File: config.mk
export PLATFORM = ihp-sg13g2
export DESIGN_NAME = guess_entry
export DESIGN_NICKNAME = d
export VERILOG_FILES = /design/src/rtl/guess_entry.sv
export SDC_FILE = /design/constraint.sdc
export NUM_CORES = 1
export LEC_CHECK = 0
export BUFFER_PORTS_ARGS = -buffer_cell sg13g2_buf_2
export CAP_MARGIN = 40
export CORE_AREA = 22 22 98 119
export DETAILED_ROUTE_END_ITERATION = 8
export DIE_AREA = 0 0 120 141
export PLACE_DENSITY = 0.87
export SLEW_MARGIN = 25
export SYNTH_ARGS = -nofsm -noshare
export SYNTH_HDL_FRONTEND = slang
export SYNTH_SLANG_ARGS = --single-unit
export TNS_END_PERCENT = 100
File: constraint.sdc
create_clock -name in_clk -period 1.74 [get_ports in_clk]
set_clock_uncertainty 0.15 [all_clocks]
set_input_delay 0.261 -clock in_clk [delete_from_list [all_inputs] [get_ports in_clk]]
set_output_delay 0.261 -clock in_clk [all_outputs]
set_load 0.01 [all_outputs]
File: src/rtl/guess_entry.sv
// Keypad entry stage for the 1A2B core: builds a four-digit guess with
// range/duplicate checks, backspace and clear, then hands it to the core.
module guess_entry #(
  parameter int unsigned DIGIT_MAX    = 9,
  parameter int unsigned ALLOW_REPEAT = 0
) (
  input  logic       in_clk,
  input  logic       in_rst_n,
  input  logic       in_clear,
  input  logic [3:0] in_digit,
  input  logic       in_digit_valid,
  input  logic       in_backspace,
  input  logic       in_submit,
  input  logic       in_core_ready,
  output logic [3:0] out_ans0,
  output logic [3:0] out_ans1,
  output logic [3:0] out_ans2,
  output logic [3:0] out_ans3,
  output logic       out_enter,
  output logic [2:0] out_count,
  output logic [1:0] out_err,
  output logic       out_busy,
  output logic [1:0] out_state
);

  // Handshake: a completed guess is offered only while in_core_ready is high;
  // out_enter is a single-cycle pulse and out_ans* are stable from that cycle
  // until the next pulse, so the core may sample them on out_enter alone.
  typedef enum logic [1:0] {
    COLLECT  = 2'd0,
    WAIT_RDY = 2'd1,
    FIRE     = 2'd2
  } state_t;

  localparam logic [3:0] DMAX = 4'(DIGIT_MAX);
  localparam logic [1:0] ERR_NONE  = 2'd0;
  localparam logic [1:0] ERR_RANGE = 2'd1;
  localparam logic [1:0] ERR_DUP   = 2'd2;
  localparam logic [1:0] ERR_LEN   = 2'd3;

  state_t     state_q, state_d;
  logic [2:0] count_q, count_d;
  logic [1:0] err_q, err_d;
  logic [3:0] buf_q [4];
  logic [3:0] buf_d [4];
  logic [3:0] ans_q [4];
  logic       load_ans;
  logic       dup;

  always_comb begin
    dup = 1'b0;
    for (int i = 0; i < 4; i++) begin
      if ((3'(i) < count_q) && (buf_q[i] == in_digit)) dup = 1'b1;
    end
    if (ALLOW_REPEAT != 0) dup = 1'b0;
  end

  always_comb begin
    state_d  = state_q;
    count_d  = count_q;
    err_d    = err_q;
    buf_d    = buf_q;
    load_ans = 1'b0;
    case (state_q)
      COLLECT: begin
        if (in_clear) begin
          count_d = 3'd0;
          err_d   = ERR_NONE;
        end else if (in_submit) begin
          if (count_q != 3'd4) begin
            err_d = ERR_LEN;
          end else if (in_core_ready) begin
            state_d  = FIRE;
            load_ans = 1'b1;
            count_d  = 3'd0;
            err_d    = ERR_NONE;
          end else begin
            state_d = WAIT_RDY;
          end
        end else if (in_backspace) begin
          // Backspace on an empty buffer is a silent no-op.
          if (count_q != 3'd0) begin
            count_d = count_q - 3'd1;
            err_d   = ERR_NONE;
          end
        end else if (in_digit_valid) begin
          if (count_q == 3'd4)     err_d = ERR_LEN;
          else if (in_digit > DMAX) err_d = ERR_RANGE;
          else if (dup)             err_d = ERR_DUP;
          else begin
            buf_d[count_q[1:0]] = in_digit;
            count_d             = count_q + 3'd1;
            err_d               = ERR_NONE;
          end
        end
      end
      WAIT_RDY: begin
        if (in_clear) begin
          state_d = COLLECT;
          count_d = 3'd0;
          err_d   = ERR_NONE;
        end else if (in_core_ready) begin
          state_d  = FIRE;
          load_ans = 1'b1;
          count_d  = 3'd0;
          err_d    = ERR_NONE;
        end
      end
      FIRE: begin
        // Buffer was emptied on entry, so every strobe here is dropped.
        state_d = COLLECT;
        count_d = 3'd0;
      end
      default: begin
        state_d = COLLECT;
        count_d = 3'd0;
      end
    endcase
  end

  always_ff @(posedge in_clk or negedge in_rst_n) begin
    if (!in_rst_n) begin
      state_q <= COLLECT;
      count_q <= 3'd0;
      err_q   <= ERR_NONE;
      for (int i = 0; i < 4; i++) begin
        buf_q[i] <= 4'd0;
        ans_q[i] <= 4'd0;
      end
    end else begin
      state_q <= state_d;
      count_q <= count_d;
      err_q   <= err_d;
      for (int i = 0; i < 4; i++) begin
        buf_q[i] <= buf_d[i];
        if (load_ans) ans_q[i] <= buf_q[i];
      end
    end
  end

  assign out_ans0  = ans_q[0];
  assign out_ans1  = ans_q[1];
  assign out_ans2  = ans_q[2];
  assign out_ans3  = ans_q[3];
  assign out_enter = (state_q == FIRE);
  assign out_busy  = (state_q != COLLECT);
  assign out_count = count_q;
  assign out_err   = err_q;
  assign out_state = state_q;

endmodule

# --- After elaboration in Yosys (flattened, before gate mapping) ---
# Cells that the tools add are included.
op_classes:
  mul: 0
  order_cmp: 7
  n_addsub: 2
  n_div: 0
  bitwise_logic: 7
  eq_ne: 18
  shifts: 0
  reduce_logical: 13
  muxes: 44
op_table:
  columns: ["operator", "n"]
  rows:
  - ["2-bit two-way mux", 17]
  - ["3-bit two-way mux", 11]
  - ["5-bit inequality test (second input constant)", 5]
  - ["16-bit bitwise mux", 1]
  - ["4-bit == test", 4]
  - ["1-bit two-way mux", 9]
  - ["4-bit demux with 2-bit select", 1]
  - ["2-bit case mux with 2 select lines", 2]
  - ["8-bit AND reduction", 1]
  - ["1-bit by 3-bit < comparator with 1-bit output (first input constant)", 2]
  - ["2-bit by 3-bit < comparator with 1-bit output (first input constant)", 2]
  - ["2-bit inequality test (second input constant)", 3]
  - ["3-bit inequality test (second input constant)", 2]
  - ["1-bit NOT", 6]
  - ["3-bit case mux with 2 select lines", 1]
  - ["6-bit AND reduction", 1]
  - ["1-bit logical AND", 5]
  - ["4-bit > comparator (second input constant)", 1]
  - ["4-bit two-way mux", 1]
  - ["4-bit inequality test (second input constant)", 1]
  - ["4-bit AND reduction", 1]
  - ["2-bit nonzero test", 2]
  - ["3-bit by 1-bit adder with 3-bit output (second input constant)", 1]
  - ["3-bit == test (second input constant)", 1]
  - ["other kinds (10)", 10]
word_totals:
  romBits: 0
  input_bits: 11
  latch_bits: 0
  reg_bits: 39
  output_inout_bits: 25
  memories: 0
  ramBits: 0

# --- Logic depth before layout (Yosys ltp) ---
logic_depth:
  depth_word: 14
  depth_mapped: 9
  depth_no_buf: 6

# --- Least setup slack after synthesis ---
# Ideal clock, no wire load.
synth_path:
  kind: "input port to flip-flop"
  from: "in in_digit[0]"
  to: "reg buf_q[12] (netlist bit)"
  path_slack_ns: 0.126
  required_time_ns: 1.468
  n_path_buf: 1
  t_arrival_ns: 1.342
  setup_time_ns: 0.122
  stages: 7
  path_cell_list: "buf_8 -> xor2_1 -> a221oi_1 -> nand3_1 -> nand4_1 -> nor4_2 -> mux2_1"
synth_between:
  elab_chain_len: 8
  elab_cells_between_ends: 17
  classes_between: "order compare: 1; eq/ne: 4; mux: 5; bitwise: 2; reduce/logical: 5"
synth_lines:
  columns: ["element", "line_no", "text"]
  rows:
  - ["from (decl)", "10", "input logic [3:0] in_digit,"]
  - ["4-bit == test", "53", "if ((3'(i) < count_q) && (buf_q[i] == in_digit)) dup = 1'b1;"]
  - ["1-bit logical AND", "53", null]
  - ["1-bit two-way mux (4 in series)", "53", null]
  - ["1-bit NOT (no source line)", null, null]
  - ["8-bit AND reduction (no source line)", null, null]
  - ["to (signal, indexed assignment)", "135", "buf_q[i] <= buf_d[i];"]
  - ["to (decl)", "44", "logic [3:0] buf_q [4];"]
# Parallel ways exist; a longest one is shown, timed or not.
# A chain may end at the register's enable or synchronous reset.

# --- Final worst setup path ---
layout_path:
  from: "reg count_q[1], in the netlist out_count[1]"
  to: "reg buf_q[4] (netlist bit)"
layout_between:
  elab_chain_len: 8
  elab_cells_between_ends: 23
  classes_between: "order compare: 6; eq/ne: 1; mux: 7; bitwise: 3; reduce/logical: 6"
layout_lines:
  columns: ["element", "line_no", "text"]
  rows:
  - ["from (decl)", "42", "logic [2:0] count_q, count_d;"]
  - ["from (signal assigned)", "132", "count_q <= count_d;"]
  - ["1-bit by 3-bit < comparator with 1-bit output", "53", null]
  - ["1-bit logical AND", "53", null]
  - ["1-bit two-way mux (4 in series)", "53", null]
  - ["1-bit NOT (no source line)", null, null]
  - ["8-bit AND reduction (no source line)", null, null]
# Parallel ways exist; a longest one is shown, timed or not.

==> metrics.md <==
| Metric | Value |
|---|---|
| Status | `complete, no violations` |
| Yosys Warn Count | `1` |
| Top-Level Pins | `36` |
| Pin count of the biggest net entering global routing | `9` |
| Unique masters post-synth | `28` |
| CP required | `between 1.5 and 2 ns` |
| Die area | `around 17000 µm²` |
| Register area share after synthesis | `about half` |
| Crit-path max FO | `7` |
| Quantity of gates resized following cts | `0` |
| Initial antenna violation count | `0` |
| Area growth from synthesis to final layout | `10.3%` |
| Clock Sinks | `39` |
| Site row count | `25` |
| Setup bufs post-CTS | `0` |
| ANT nets after route | `0` |
| Combinational family with the most area after synthesis | `multiplexers` |
| # setup viols final | `0` |
| CTS tree | `built` |
| Final worst path period share | `around nine tenths` |
| Grt total ovfl | `0` |
| Post-synthesis simple-gate area fraction | `between 10% and 20%` |
| HPWL Detailed | `about 5500 µm` |
| Fin. Hold Viols | `0` |
| PwrDens | `between 400 and 500 nW/µm²` |
| Final Util | `60.3%` |
| Die W | `120 µm` |
| CTS root buffer | `buf_4` |
| Placer Congestion | `0.475` |
| Mapped Area | `3920 µm²` |
| Startpoint class of the critical path | `flip-flop` |
| Mux cell area share after synthesis | `about 15%` |
| Setup crit end kind | `flip-flop` |
| CTS Buf Count | `9` |
| Via density per instance | `6.32` |
| Most frequent cells in the layout | `39 x dfrbpq_1, 38 x buf_2, 33 x mux2_1, 20 x buf_1, 11 x inv_1` |
| Metal4 wire len | `~140 µm` |
| Clock buffer depth | `2` |
| WS Path Type | `reg2reg` |
| Vias in the first global route | `1579` |
| Max-fanout violation count | `0` |
| Final WS setup | `0.152 ns` |
| Worst Max-Slew Pin Slew | `0.321 ns` |
| Avg Inst Size Synth | `19.6 µm²` |
| Core area | `around 7000 µm²` |
| LEAKAGE | `~200 nW` |
| Pre-CTS setup slack | `a little under 0.008 ns` |
| Antenna Diode Count | `0` |
| Xor/xnor share of the synthesized area | `6.30%` |
| Maxcap violations | `0` |
| Setup TNS | `0 ns` |
| Unrepaired setup endpoints after global routing | `false` |
| Fillers | `between 300 and 400` |
| Drt wl/cell | `around 26 µm` |
| Total Routed Length | `6780 µm` |
| Gr usage total | `roughly 5.6%` |
| WL Metal3 | `2440 µm` |
| CP arrival | `between 1.5 and 2 ns` |
| Fmax | `about 630 MHz` |
| H-Tree Depth | `3` |
| Most common cell after layout, fill and taps aside | `dfrbpq_1` |
| First-pass GRT wire length | `about 10000 µm` |
| Max_slew headroom | `87.2%` |
| Tap cells | `0` |
| Vias | `1619` |
| Post-Syn Nets | `211` |
| DRC viols | `0` |
| Worst Hold Class | `in2reg` |
| Final Max Tran Viols | `0` |
| Post-synthesis compound-gate area fraction | `under 10%` |
| # port buffers | `35` |
| Synth Instances | `200` |
| WHS | `around 0.027 ns` |
| Yosys reg bits | `39` |
| Fin crit period | `roughly 1.6 ns` |
| Drt initial violations | `92` |
| Metal2 wire length | `4200 µm` |
| Worst skew pair latency | `about 0.23 ns` |
| Router iterations before antenna repair | `4` |
| CTS Hold Bufs | `0` |
| Clk pin slew, worst setup/hold paths | `around 0.050 ns` |
| Initial Util | `54.7%` |
| Die span in y | `approximately 140 µm` |
| Nets | `268` |
| Peak supply drop | `roughly 0.0017 V` |
| Layout cell share with drive strength beyond 1 | `19.9%` |
-- synthesized netlist by cell type --
cell      instances  area, µm²
o21ai_1          10       90.7
mux2_1           33        599
a22oi_1           6       65.1
xor2_1            8        116
xnor2_1           9        131
and4_1            1       14.5
buf_1             3       21.8
nor2_1            7       50.8
a221oi_1          2       29.0
nor3_1            6       54.4
nand3_1           6       54.4
nor2b_1           3       27.2
or3_1             2       25.4
nor4_1            3       32.7
a21oi_1          10       90.7
buf_2             1       9.07
nand4_1           2       21.8
nand2b_1          5       45.4
buf_4             2       29.0
buf_16            1       45.4
a21o_1            4       50.8
dfrbpq_1         39       1910
and2_1            5       45.4
nand2_1          10       72.6
nor4_2            4       87.1
or2_1             3       27.2
inv_1            10       54.4
buf_8             5        118
-- path summary, 6_finish.rpt --
path	from	to	slack (ns)	cells past startpoint
worst max register to register	out_count[1]$_DFFE_PN0P_	buf_q[4]$_DFFE_PN0P_	0.15	6
min in group asynchronous	in_rst_n	out_ans3[1]$_DFFE_PN0P_	0.12	1
worst min register to register	out_err[0]$_DFFE_PN0P_	out_err[0]$_DFFE_PN0P_	0.17	2
max in group asynchronous	in_rst_n	buf_q[15]$_DFFE_PN0P_	0.92	3
worst min-delay path	in_core_ready	out_state[0]$_DFFE_PN0P_	0.03	2
worst max-delay path	out_count[1]$_DFFE_PN0P_	buf_q[4]$_DFFE_PN0P_	0.15	6
-- kinds of logic (layout without fill, tap and decap cells) --
| group | Yosys count | after routing |
|---|---|---|
| flip-flops | 39 | 39 |
| AO/OA/AOI/OAI | 32 | 32 |
| multiplexers | 33 | 33 |
| XOR/XNOR | 17 | 17 |
| buffers and inverters | 22 | 78 |
| AND/OR/NAND/NOR | 57 | 57 |
-- sequential cells by signal, summed over array words and instances (netlist names) --
| signal | cells |
|---|---|
| out_ans1 | 4 |
| out_ans3 | 4 |
| out_err | 2 |
| out_count | 3 |
| out_ans0 | 4 |
| out_ans2 | 4 |
| buf_q | 16 |
| out_state | 2 |
-- report_power, final --
part	total [mW]	internal (mW)	switching (mW)
clock	0.382	0.191	0.191
sequential	1.37	1.33	0.0484
combinational	0.235	0.119	0.116
total	1.99	1.64	0.356
-- final cells by class --
| class | instances | area [µm²] | area share, % |
|---|---|---|---|
| flip-flops and latches | 39 | 1910 | 44.2 |
| multi-input cells | 139 | 1730 | 40.1 |
| repair buffers | 58 | 490 | 11.3 |
| clock buffers | 9 | 131 | 3.02 |
| inverters | 10 | 54.4 | 1.26 |
| clock inverters | 1 | 5.44 | 0.126 |
-- metal layers --
| metal | vias up | GRT usage [%] |
|---|---|---|
| Metal5 | - | 0 |
| Metal4 | 2 | 0 |
| Metal3 | 32 | 7.08 |
| Metal1 | 845 | - |
| Metal2 | 740 | 16.7 |
-- metrics by stage --
step | power [mW] | std cells | cell area (µm²)
floorplan | 1.55 | 200 | 3920
global placement | 1.62 | 246 | 4190
detailed placement | 1.62 | 246 | 4190
CTS | 2.00 | 256 | 4320
global route | 2.05 | 256 | 4320
finish | 1.99 | 256 | 4320
-- worst max-delay path, cell delays in order, from the launching register on --
cell	delay, ns
dfrbpq_1	0.24
or3_1	0.22
nand3_1	0.09
nand4_1	0.09
buf_2	0.14
nor4_2	0.31
mux2_1	0.23
No activity file was read; power rests on OpenSTA's default activity.
